### src/rtl/seg_scan_if.sv
// Bundle between a value source and the seven-segment scan driver.
// The master side loads hex values; the slave side drives the display pins.
interface seg_scan_if;
   logic        load;
   logic [15:0] value;
   logic [3:0]  dp_in;
   logic        lzb_en;
   logic [6:0]  seg;
   logic        dp;
   logic [3:0]  anode;
   logic        frame_done;
   logic        upd_pend;

   modport master (
      output load, value, dp_in, lzb_en,
      input  seg, dp, anode, frame_done, upd_pend
   );

   modport slave (
      input  load, value, dp_in, lzb_en,
      output seg, dp, anode, frame_done, upd_pend
   );
endinterface

### src/rtl/seg_scan_driver.sv
// Time-multiplexed driver for a 4-digit common-anode seven-segment display.
// New values are committed only at frame boundaries so a frame never mixes two values.
module seg_scan_driver #(
   parameter int REFRESH_DIV = 100000,
   parameter int BLANK_CYC   = 2
) (
   input  logic       clk,
   input  logic       rst,
   seg_scan_if.slave  bus
);

   localparam int                CNT_W   = $clog2(REFRESH_DIV);
   localparam logic [CNT_W-1:0]  CNT_MAX = CNT_W'(REFRESH_DIV - 1);
   localparam logic [CNT_W-1:0]  BLANK_N = CNT_W'(BLANK_CYC);

   logic [CNT_W-1:0] cnt_q, cnt_d;
   logic [1:0]       dig_q, dig_d;
   logic [15:0]      pend_val_q, shown_val_q;
   logic [3:0]       pend_dp_q, shown_dp_q;
   logic             upd_pend_q;
   logic [3:0]       anode_q, anode_d;
   logic [6:0]       seg_q, seg_d;
   logic             dp_q, dp_d;
   logic             frame_done_q;
   logic             fb;
   logic [3:0]       nib;
   logic [3:0]       lead_zero;
   logic             lz_blank;

   function automatic logic [6:0] hex7(input logic [3:0] h);
      logic [6:0] s;
      case (h)
         4'h0: s = 7'b1000000;
         4'h1: s = 7'b1111001;
         4'h2: s = 7'b0100100;
         4'h3: s = 7'b0110000;
         4'h4: s = 7'b0011001;
         4'h5: s = 7'b0010010;
         4'h6: s = 7'b0000010;
         4'h7: s = 7'b1111000;
         4'h8: s = 7'b0000000;
         4'h9: s = 7'b0010000;
         4'hA: s = 7'b0001000;
         4'hB: s = 7'b0000011;
         4'hC: s = 7'b1000110;
         4'hD: s = 7'b0100001;
         4'hE: s = 7'b0000110;
         default: s = 7'b0001110;
      endcase
      return s;
   endfunction

   // lead_zero[i]: digit i and every digit above it are zero; digit0 is never blanked
   always_comb begin
      lead_zero[3] = (shown_val_q[15:12] == 4'h0);
      lead_zero[2] = lead_zero[3] && (shown_val_q[11:8] == 4'h0);
      lead_zero[1] = lead_zero[2] && (shown_val_q[7:4] == 4'h0);
      lead_zero[0] = 1'b0;
   end

   always_comb begin
      fb       = (dig_q == 2'd3) && (cnt_q == CNT_MAX);
      cnt_d    = (cnt_q == CNT_MAX) ? '0 : cnt_q + 1'b1;
      dig_d    = (cnt_q == CNT_MAX) ? dig_q + 2'd1 : dig_q;
      nib      = shown_val_q[{dig_q, 2'b00} +: 4];
      lz_blank = bus.lzb_en && lead_zero[dig_q];
      anode_d  = 4'b1111;
      seg_d    = 7'b1111111;
      dp_d     = 1'b1;
      // Start-of-slot blank window keeps the previous digit from ghosting
      if (cnt_q >= BLANK_N) begin
         dp_d = ~shown_dp_q[dig_q];
         if (!lz_blank) begin
            anode_d = ~(4'b0001 << dig_q);
            seg_d   = hex7(nib);
         end
      end
   end

   always_ff @(posedge clk or posedge rst) begin
      if (rst) begin
         cnt_q        <= '0;
         dig_q        <= 2'd0;
         pend_val_q   <= 16'h0000;
         pend_dp_q    <= 4'h0;
         shown_val_q  <= 16'h0000;
         shown_dp_q   <= 4'h0;
         upd_pend_q   <= 1'b0;
         anode_q      <= 4'b1111;
         seg_q        <= 7'b1111111;
         dp_q         <= 1'b1;
         frame_done_q <= 1'b0;
      end else begin
         cnt_q <= cnt_d;
         dig_q <= dig_d;
         if (bus.load) begin
            pend_val_q <= bus.value;
            pend_dp_q  <= bus.dp_in;
         end
         // A load landing on the boundary bypasses the pending register
         if (fb) begin
            if (bus.load) begin
               shown_val_q <= bus.value;
               shown_dp_q  <= bus.dp_in;
            end else if (upd_pend_q) begin
               shown_val_q <= pend_val_q;
               shown_dp_q  <= pend_dp_q;
            end
            upd_pend_q <= 1'b0;
         end else if (bus.load) begin
            upd_pend_q <= 1'b1;
         end
         anode_q      <= anode_d;
         seg_q        <= seg_d;
         dp_q         <= dp_d;
         frame_done_q <= fb;
      end
   end

   assign bus.anode      = anode_q;
   assign bus.seg        = seg_q;
   assign bus.dp         = dp_q;
   assign bus.frame_done = frame_done_q;
   assign bus.upd_pend   = upd_pend_q;

endmodule
### src/flat_wrapper.sv
// flat-port wrapper written by rule: the top's interface ports become plain ports
module seg_scan_driver_flat 
#(
   parameter int REFRESH_DIV = 100000,
   parameter int BLANK_CYC   = 2
)
  (clk, rst, bus_load, bus_value, bus_dp_in, bus_lzb_en, bus_seg, bus_dp, bus_anode, bus_frame_done, bus_upd_pend);
  seg_scan_if bus_i ();
  input  logic clk;
  input  logic rst;
  input wire logic [$bits(bus_i.load)-1:0] bus_load;
  input wire logic [$bits(bus_i.value)-1:0] bus_value;
  input wire logic [$bits(bus_i.dp_in)-1:0] bus_dp_in;
  input wire logic [$bits(bus_i.lzb_en)-1:0] bus_lzb_en;
  output wire logic [$bits(bus_i.seg)-1:0] bus_seg;
  output wire logic [$bits(bus_i.dp)-1:0] bus_dp;
  output wire logic [$bits(bus_i.anode)-1:0] bus_anode;
  output wire logic [$bits(bus_i.frame_done)-1:0] bus_frame_done;
  output wire logic [$bits(bus_i.upd_pend)-1:0] bus_upd_pend;
  assign bus_i.load = bus_load;
  assign bus_i.value = bus_value;
  assign bus_i.dp_in = bus_dp_in;
  assign bus_i.lzb_en = bus_lzb_en;
  assign bus_seg = bus_i.seg;
  assign bus_dp = bus_i.dp;
  assign bus_anode = bus_i.anode;
  assign bus_frame_done = bus_i.frame_done;
  assign bus_upd_pend = bus_i.upd_pend;
  seg_scan_driver #(.REFRESH_DIV(REFRESH_DIV), .BLANK_CYC(BLANK_CYC)) u_core (.clk(clk), .rst(rst), .bus(bus_i));
endmodule
### config.mk
export PLATFORM = ihp-sg13g2
export DESIGN_NAME = seg_scan_driver_flat
export DESIGN_NICKNAME = d
export VERILOG_FILES = /design/src/rtl/seg_scan_if.sv /design/src/rtl/seg_scan_driver.sv /design/src/flat_wrapper.sv
export SDC_FILE = /design/constraint.sdc
export NUM_CORES = 1
export LEC_CHECK = 0
export BUFFER_PORTS_ARGS = -buffer_cell sg13g2_buf_2
export CAP_MARGIN = 20
export CORE_MARGIN = 20
export CORE_UTILIZATION = 40
export CTS_BUF_LIST = sg13g2_buf_2 sg13g2_buf_4 sg13g2_buf_8
export CTS_CLUSTER_SIZE = 5
export DETAILED_ROUTE_END_ITERATION = 16
export HOLD_SLACK_MARGIN = 0.05
export PLACE_DENSITY = 0.64
export SLEW_MARGIN = 20
export SYNTH_ARGS = -nofsm -noshare
export SYNTH_HDL_FRONTEND = slang
export SYNTH_SLANG_ARGS = --single-unit
### constraint.sdc
create_clock -name clk -period 4.7 [get_ports clk]
set_clock_uncertainty 0.15 [all_clocks]
set_input_delay 0.705 -clock clk [delete_from_list [all_inputs] [get_ports clk]]
set_output_delay 0.705 -clock clk [all_outputs]
set_load 0.1 [all_outputs]
==> results.py, run 1 <==
metrics = {
    "timing": {
        "rsz0062_at_grt": "no",
        "max_slew_margin_pct": 86.5,
        "max_freq_mhz": 523,
        "period_needed_ns": 1.91,
        "hold_viol": 0,
        "slew_violations": 0,
        "tightestPinTransition_ns": 0.339,
        "tns_ns": 0,
        "drv_fanout": 1,
        "timing.final.crit_share_pct": 40.7,
        "setup_violations": 0,
    },
    "floorplanning": {
        "die-area_mm2": 0.0257,
        "coreArea_mm2": 0.0141,
        "num_io_pins": 38,
        "die_x_um": 160,
        "rows": 31,
        "initial_core_util_pct": 41.2,
        "die_y_um": 160,
        "tapCellCount": 0,
    },
    "routing": {
        "initialDrtViolationCount": 114,
        "wire_per_inst_um": 25.9,
        "post-route-drc-count": 0,
        "wl_metal2_um": 4290,
        "viasPerCell": 6.11,
        "dr.pass1.iters": 4,
        "drt-total-wl_um": 8310,
        "wl_metal3_um": 3990,
        "dr_wl_metal4_um": 32,
        "route.vias.total": 1962,
        "ant_nets": 0,
    },
    "min_path": {
        "hold_path_end": "u_core.cnt_q[13]",
        "hold_path.class": "flip-flop to flip-flop",
        "worstHoldStart": "u_core.cnt_q[13]",
        "hold_depth": 1,
    },
    "run_status": {
        "status": "finished, violations left",
        "violations": "max-fanout violations",
    },
    "critical_path": {
        "cp.required_ns": 4.76,
        "crit_path_start_kind": "flip-flop",
        "arrival_ns": 1.98,
        "reg2regPathDepth": 6,
        "crit_fanout": 8,
        "critical_path_class": "flip-flop to flip-flop",
        "regToRegEndpoint": "u_core.shown_val_q[13]",
        "rr_startpoint": "u_core.cnt_q[1]",
        "r2r_slack_ns": 2.79,
        "setup.worst_path.end_class": "flip-flop",
    },
    "cells_and_area": {
        "final_common_cell": "dfrbpq_1",
        "final_cell_area_mm2": 0.00658,
        "num-fill-cells": 799,
        "fin_nets": 340,
        "layout_common_cells": "73 x dfrbpq_1, 41 x mux2_1, 37 x buf_2",
        "utilization_pct": 46.8,
        "area_growth_pct": 13.6,
        "layout-drive-gt1-share_pct": 18.1,
        "n_antenna_cell": 0,
    },
    "logic_synthesis": {
        "yosys_warnings": 1,
        "synthCells": 248,
        "seq_area_frac_synth_pct": 61.7,
        "ys_seq_elements": 73,
        "syn_avg_cell_area_um2": 23.4,
        "synth_fp_nets": 272,
        "syn_area_mm2": 0.00580,
        "synth_cell_type_count": 30,
    },
    "global_route": {
        "grt_use_total_pct": 4.71,
        "grt_start_max_net_pins": 17,
        "antenna_found_initial": 0,
        "grt-busiest-layer": "Metal2",
        "gr-usage-metal2_pct": 11.4,
        "grt_pass1_wl_um": 13400,
        "grtUsagemetal3_pct": 7.84,
        "gr-total-overflow": 0,
        "grt_util_metal4_pct": 0,
        "grt_pass1_vias": 2106,
    },
    "clock_network": {
        "clk_pin_slew_worst_paths_ns": 0.03,
        "cts_sinks": 73,
        "clk_latency_ns": 0.33,
        "clk_path_buf_depth": 2,
        "ctsResizeCount": 0,
        "cts_buffers": 17,
        "post_cts.repair.setup_buffers": 0,
        "cts-root-buf": "buf_4",
        "cts_hold_buf": 0,
        "cts_tree": "done",
        "htreeDepth": 4,
    },
    "pwr": {
        "p_total_w": 0.00130,
        "powerDensity_mw_per_mm2": 197,
        "peakVddDrop_uv": 3770,
        "leakagePower_nw": 506,
    },
    "place": {
        "hpwl_um": 6140,
        "place_area_mm2": 0.00615,
        "portBuffers": 37,
        "gp_congestion": 0.498,
    },
    "flow_run": {
        "maxCapViolCount": 0,
    },
}
## area by class of cell
class	count	area [um^2]	share of cell area [%]
clock inverters	7	38.1	0.579
flip-flops and latches	73	3580	54.3
multi-input cells	146	1980	30.1
inverters	20	109	1.65
repair buffers	58	488	7.41
clock buffers	17	392	5.95
## worst max-delay path, cell delays in order (launching register included)
cell and delay, ns:
dfrbpq_1 0.23, nand4_1 0.29, nor2_2 0.19, and3_1 0.28, and2_2 0.22, buf_1 0.23, mux2_1 0.21
## worst max-delay path by stage
stage	cells past startpoint	endpoint	start	slack, ns
after floorplan	1	u_core.bus.anode[0]	rst	2.37
after global placement	5	u_core.shown_val_q[10]	rst	2.79
after detailed placement	5	u_core.cnt_q[1]	rst	2.75
after CTS	6	u_core.shown_val_q[14]	u_core.cnt_q[1]	2.78
after global routing	6	u_core.shown_val_q[14]	u_core.cnt_q[1]	2.65
final	6	u_core.shown_val_q[13]	u_core.cnt_q[1]	2.79
## flip-flops by register name, indices dropped and copies added, names as in the netlist, 2 cells and up
name / cells
u_core.pend_val_q: 16
u_core.shown_val_q: 16
u_core.dig_q: 2
u_core.cnt_q: 17
u_core.bus.seg: 7
u_core.pend_dp_q: 4
u_core.shown_dp_q: 4
u_core.bus.anode: 4
## synth_stat cells
cell      instances  share of area (%)
a21oi_1           3               0.47
a221oi_1          3               0.75
and2_1            4               0.63
and2_2            1               0.19
and3_1            3               0.66
and4_1            2               0.50
and4_2            1               0.28
buf_1             3               0.38
buf_2             1               0.16
buf_4             2               0.50
buf_8             3                1.2
dfrbpq_1         73                 62
inv_1            20                1.9
mux2_1           41                 13
mux4_1            5                3.3
nand2_1          12                1.5
nand2b_1          2               0.31
nand3_1           8                1.3
nand4_1           3               0.56
nor2_1           14                1.8
nor2_2            1               0.19
nor2b_1           2               0.31
nor3_1            7                1.1
nor4_1            8                1.5
nor4_2            1               0.38
o21ai_1           5               0.78
or2_1             1               0.16
or4_1             1               0.25
xnor2_1          12                3.0
xor2_1            6                1.5
## power breakdown
group,total [W],switching (W),internal [W]
combinational,0.0000334,0.0000168,0.0000165
clock,0.000422,0.000161,0.000261
sequential,0.000844,0.00000263,0.000841
## cell families (layout without fill, tap and decap cells)
logic type	count (synthesis)	count (layout)	share of synthesized area, %
AOI/OAI and AO/OA	11	11	2.00
xor gates and xnor gates	18	18	4.51
buffers and inverters	29	102	4.13
DFF	73	73	61.7
muxes	46	46	16.1
and+or+nand+nor	71	71	11.5
## layer usage
metal   vias to the layer above  part of all wire (%)
Metal5                        -                     0
Metal4                        0                  0.39
Metal3                       11                    48
Metal2                      889                    52
Metal1                     1062                     -
## per-stage QoR
| step | cells | hold WS, ns | setup WS (ns) |
|---|---|---|---|
| after floorplan | 248 | 0.117 | 2.37 |
| after global routing | 321 | 0.163 | 2.65 |
| after global placement | 297 | 0.129 | 2.79 |
| after detailed placement | 297 | 0.133 | 2.75 |
| after CTS | 321 | 0.143 | 2.78 |
| final | 321 | 0.139 | 2.79 |
Power figures use the tool's default switching activity.
==> inputs of run 2 (changes only) <==
--- a/config.mk
+++ b/config.mk
@@ -13,7 +13,7 @@
 export CTS_CLUSTER_SIZE = 5
 export DETAILED_ROUTE_END_ITERATION = 16
 export HOLD_SLACK_MARGIN = 0.05
-export PLACE_DENSITY = 0.64
+export PLACE_DENSITY = 0.66
 export SLEW_MARGIN = 20
 export SYNTH_ARGS = -nofsm -noshare
 export SYNTH_HDL_FRONTEND = slang
==> constraint.sdc (replaced) <==
create_clock -name clk -period 1.7 [get_ports clk]
set_clock_uncertainty 0.15 [all_clocks]
set_input_delay 0.255 -clock clk [delete_from_list [all_inputs] [get_ports clk]]
set_output_delay 0.255 -clock clk [all_outputs]
set_load 0.1 [all_outputs]
==> results.py, run 2 (synthesized netlist as in run 1, its figures left out) <==
metrics = {
    "run_status": {
        "status": "finished, violations left",
        "violations": "max-fanout violations",
    },
    "clock_network": {
        "cts_buffers": 17,
        "clk_path_buf_depth": 2,
        "clk_pin_slew_worst_paths_ns": 0.03,
        "clk_latency_ns": 0.33,
        "cts_sinks": 73,
        "cts_tree": "done",
        "htreeDepth": 4,
        "ctsResizeCount": 0,
        "post_cts.repair.setup_buffers": 0,
        "cts-root-buf": "buf_4",
    },
    "critical_path": {
        "crit_path_start_kind": "flip-flop",
        "path_cells": "buf_1 -> nand2_1 -> nor2_1 -> and2_2 -> buf_2 -> mux2_1",
        "arrival_ns": 1.61,
        "r2r_slack_ns": 0.15,
        "setup.worst_path.end_class": "flip-flop",
        "critical_path_class": "flip-flop to flip-flop",
        "crit_fanout": 8,
        "reg2regPathDepth": 6,
        "rr_startpoint": "u_core.dig_q[0]",
        "slowest_stage": "dfrbpq_1",
        "regToRegEndpoint": "u_core.shown_val_q[8]",
        "max_stage_delay_ns": 0.32,
        "cp.required_ns": 1.76,
    },
    "min_path": {
        "worstHoldStart": "bus_load",
        "hold_path.class": "input port to flip-flop",
        "hold_depth": 3,
        "hold_path_end": "u_core.bus.upd_pend",
    },
    "pwr": {
        "leakagePower_nw": 489,
        "p_total_w": 0.00362,
        "powerDensity_mw_per_mm2": 517,
        "peakVddDrop_uv": 3890,
    },
    "floorplanning": {
        "num_io_pins": 38,
        "die-area_mm2": 0.0257,
        "die_y_um": 160,
        "tapCellCount": 0,
        "rows": 31,
        "coreArea_mm2": 0.0141,
        "die_x_um": 160,
        "initial_core_util_pct": 41.2,
    },
    "timing": {
        "setup_violations": 0,
        "hold_viol": 0,
        "tns_ns": 0,
        "rsz0062_at_grt": "no",
        "tightestPinTransition_ns": 0.331,
        "max_freq_mhz": 647,
        "drv_fanout": 1,
        "slew_violations": 0,
        "timing.final.crit_share_pct": 91.0,
        "max_slew_margin_pct": 86.8,
        "period_needed_ns": 1.55,
    },
    "routing": {
        "dr_wl_metal4_um": 113,
        "dr.pass1.iters": 4,
        "route.vias.total": 2076,
        "post-route-drc-count": 0,
        "wire_per_inst_um": 24.6,
        "wl_metal2_um": 4420,
        "drt-total-wl_um": 8540,
        "ant_nets": 0,
        "initialDrtViolationCount": 120,
        "wl_metal3_um": 4010,
        "viasPerCell": 5.98,
    },
    "global_route": {
        "grt_pass1_vias": 2254,
        "grt_pass1_wl_um": 14000,
        "grt_start_max_net_pins": 17,
        "grt_use_total_pct": 4.81,
        "antenna_found_initial": 0,
        "gr-total-overflow": 0,
    },
    "cells_and_area": {
        "fin_nets": 366,
        "area_growth_pct": 20.6,
        "largest_reg_flops": 17,
        "final-seq-area_mm2": 0.00358,
        "n_antenna_cell": 0,
        "top_register": "u_core.cnt_q",
        "layout-drive-gt1-share_pct": 18.4,
        "final_cell_area_mm2": 0.00699,
        "final_common_cell": "dfrbpq_1",
        "layout_common_cells": "73 x dfrbpq_1, 41 x mux2_1, 41 x buf_2",
        "num-fill-cells": 783,
        "multiInputGateArea_mm2": 0.00198,
        "largest_registers": "u_core.cnt_q (17), u_core.pend_val_q (16), u_core.shown_val_q (16)",
    },
    "flow_run": {
        "maxCapViolCount": 0,
    },
    "place": {
        "gp_congestion": 0.492,
        "place_area_mm2": 0.00621,
        "portBuffers": 37,
        "hpwl_um": 6260,
    },
}
## run 2: worst max-delay path by stage
stage	cells after the start	end	from
6_report	6	u_core.shown_val_q[8]	u_core.dig_q[0]
5_1_grt	6	u_core.shown_val_q[8]	u_core.dig_q[0]
4_1_cts	6	u_core.shown_val_q[8]	u_core.dig_q[0]
3_5_place_dp	6	u_core.shown_val_q[8]	u_core.dig_q[0]
3_3_place_gp	6	u_core.shown_val_q[8]	u_core.dig_q[0]
2_1_floorplan	7	u_core.shown_dp_q[0]	u_core.cnt_q[0]
## run 2: repair_timing
action / 4_1_cts / 5_1_grt
hold buffers: 21 / 0
endpoints found under the hold margin: 23 / 0
setup endpoints to repair: 0 / 0
## run 2: cell type report
class                      instances  area share [%]
timing repair buffer              84            12.7
multi-input combinational        146            28.3
clock buffer                      17            5.61
clock inverter                     7           0.545
inverter                          20            1.58
sequential                        73            51.2
## run 2: per-layer routing
layer / vias to the layer above / global-route usage [%] / share of wire (%)
Metal1: 1123 / - / -
Metal3: 23 / 8.14 / 47
Metal2: 930 / 11.5 / 52
Metal5: - / 0 / 0
Metal4: 0 / 0 / 1.3
## run 2: metrics by stage
stage | setup WS, ns | util, % | hold slack, ns | instances
after global placement | 0.184 | 44.2 | 0.134 | 302
final | 0.153 | 49.7 | 0.0913 | 347
after global routing | 0.0712 | 49.7 | 0.0935 | 347
after floorplan | 0.240 | - | 0.117 | 248
after CTS | 0.139 | 49.7 | 0.0870 | 347
after detailed placement | 0.155 | 44.2 | 0.135 | 302
## run 2: report_power, final
part | internal [W] | total [W] | switching [W]
logic | 0.0000730 | 0.000124 | 0.0000506
clock network | 0.000720 | 0.00116 | 0.000438
registers | 0.00233 | 0.00233 | 0.00000710
## run 2: critical path, delay by kind of cell, from the launching register on
family	cells	cell delay (ns)
muxes	1	0.17
buffers and inverters	2	0.37
and+or+nand+nor	3	0.42
DFF	1	0.32
==> inputs of run 3 (changes only) <==
--- a/config.mk
+++ b/config.mk
@@ -13,7 +13,7 @@
 export CTS_CLUSTER_SIZE = 5
 export DETAILED_ROUTE_END_ITERATION = 16
 export HOLD_SLACK_MARGIN = 0.05
-export PLACE_DENSITY = 0.66
+export PLACE_DENSITY = 0.69
 export SLEW_MARGIN = 20
 export SYNTH_ARGS = -nofsm -noshare
 export SYNTH_HDL_FRONTEND = slang
==> results.py, run 3 (synthesized netlist as in run 1, its figures left out) <==
metrics = {
    "floorplanning": {
        "coreArea_mm2": 0.0141,
        "die_y_um": 160,
        "die_x_um": 160,
        "tapCellCount": 0,
        "rows": 31,
        "num_io_pins": 38,
        "initial_core_util_pct": 41.2,
        "die-area_mm2": 0.0257,
    },
    "timing": {
        "max_freq_mhz": 639,
        "timing.final.crit_share_pct": 92.0,
        "max_slew_margin_pct": 87.8,
        "setup_violations": 0,
        "tns_ns": 0,
        "rsz0062_at_grt": "no",
        "drv_fanout": 1,
        "tightestPinTransition_ns": 0.305,
        "hold_viol": 0,
        "period_needed_ns": 1.56,
        "slew_violations": 0,
    },
    "clock_network": {
        "cts_sinks": 73,
        "cts_hold_buf": 21,
        "clk_path_buf_depth": 2,
        "post_cts.repair.setup_buffers": 0,
        "clk_pin_slew_worst_paths_ns": 0.03,
        "cts_tree": "done",
        "htreeDepth": 4,
        "clk_latency_ns": 0.33,
        "cts-root-buf": "buf_4",
        "ctsResizeCount": 0,
        "cts_buffers": 17,
    },
    "routing": {
        "dr_wl_metal4_um": 87,
        "post-route-drc-count": 0,
        "wl_metal2_um": 4370,
        "wire_per_inst_um": 24.8,
        "wl_metal3_um": 4170,
        "drt-total-wl_um": 8620,
        "route.vias.total": 2043,
        "viasPerCell": 5.87,
        "ant_nets": 0,
        "initialDrtViolationCount": 75,
        "dr.pass1.iters": 4,
    },
    "place": {
        "hpwl_um": 6360,
        "gp_congestion": 0.493,
        "portBuffers": 37,
    },
    "pwr": {
        "powerDensity_mw_per_mm2": 519,
        "p_total_w": 0.00362,
        "peakVddDrop_uv": 6510,
        "leakagePower_nw": 488,
    },
    "critical_path": {
        "cp_top_family": "simple AND/OR/NAND/NOR gates",
        "max_stage_delay_ns": 0.23,
        "worstSetupStartpoint": "u_core.cnt_q[12]",
        "regToRegEndpoint": "u_core.shown_val_q[10]",
        "rr_startpoint": "u_core.cnt_q[12]",
        "crit_path_start_kind": "flip-flop",
        "reg2regPathDepth": 6,
        "path_cells": "or4_1 -> nor4_2 -> and3_1 -> and2_2 -> buf_2 -> mux2_1",
        "crit_fanout": 8,
        "slowest_stage": "or4_1",
        "critical_path_class": "flip-flop to flip-flop",
        "cp.required_ns": 1.76,
        "r2r_slack_ns": 0.14,
        "setup.worst_path.end_class": "flip-flop",
        "arrival_ns": 1.63,
        "crit_buf_inv": 1,
    },
    "cells_and_area": {
        "n_antenna_cell": 0,
        "area_growth_pct": 20.4,
        "top_register": "u_core.cnt_q",
        "largest_registers": "u_core.cnt_q (17), u_core.pend_val_q (16), u_core.shown_val_q (16)",
        "largest_reg_flops": 17,
        "fin_nets": 367,
        "layout-drive-gt1-share_pct": 18.1,
        "num-fill-cells": 787,
        "final_common_cell": "dfrbpq_1",
        "layout_common_cells": "73 x dfrbpq_1, 41 x mux2_1, 41 x buf_2",
    },
    "global_route": {
        "grt_start_max_net_pins": 17,
        "antenna_found_initial": 0,
        "gr-total-overflow": 0,
        "grt_use_total_pct": 4.91,
        "grt_pass1_vias": 2332,
        "grt_pass1_wl_um": 14400,
    },
    "min_path": {
        "hold_path.class": "input port to flip-flop",
        "hold_depth": 2,
        "hold_path_end": "u_core.pend_val_q[2]",
        "worstHoldStart": "bus_load",
    },
    "flow_run": {
        "maxCapViolCount": 0,
    },
    "run_status": {
        "violations": "max-fanout violations",
        "status": "finished, violations left",
    },
}
==> run 3: changes by cell type in the layout (fill, tap and decap cells not counted) <==
| cell | delta |
|---|---|
| buf_8 | -1 |
| buf_1 | +2 |
==> run 3: per-layer routing <==
metal	share of wire [%]	track usage, %
Metal2	51	11.6
Metal3	48	8.38
Metal4	1.0	0
Metal5	0	0
==> run 3: how the worst max path moves through the flow <==
stage	end	slack (ns)	cells after the start
after global routing	u_core.bus.seg[0]	0.04	5
after global placement	u_core.shown_val_q[10]	0.18	6
after CTS	u_core.shown_val_q[10]	0.11	6
after detailed placement	u_core.shown_val_q[10]	0.15	6
final	u_core.shown_val_q[10]	0.14	6
after floorplan	u_core.shown_dp_q[0]	0.24	7
==> run 3: final cells by class <==
cell class              instances  area, um^2  share of cell area, %
flip-flops and latches         73        3580                   51.2
multi-input cells             146        1980                   28.4
repair buffers                 85         882                   12.6
clock buffers                  17         392                   5.62
inverters                      20         111                   1.59
clock inverters                 7        38.1                  0.546
==> run 3: power by group <==
part / switching [W] / internal (W)
clock: 0.000440 / 0.000720
sequential: 0.00000729 / 0.00233
combinational: 0.0000530 / 0.0000734
==> run 3: per-stage QoR <==
stage / area (um^2) / std cells / util [%] / hold WS, ns / setup WS (ns)
5_1_grt: 6980 / 348 / 49.6 / 0.0558 / 0.0410
3_3_place_gp: 6210 / 303 / 44.1 / 0.133 / 0.182
6_report: 6980 / 348 / 49.6 / 0.0662 / 0.135
3_5_place_dp: 6210 / 303 / 44.1 / 0.139 / 0.148
4_1_cts: 6980 / 348 / 49.6 / 0.0679 / 0.114
2_1_floorplan: 5800 / 248 / - / 0.117 / 0.240
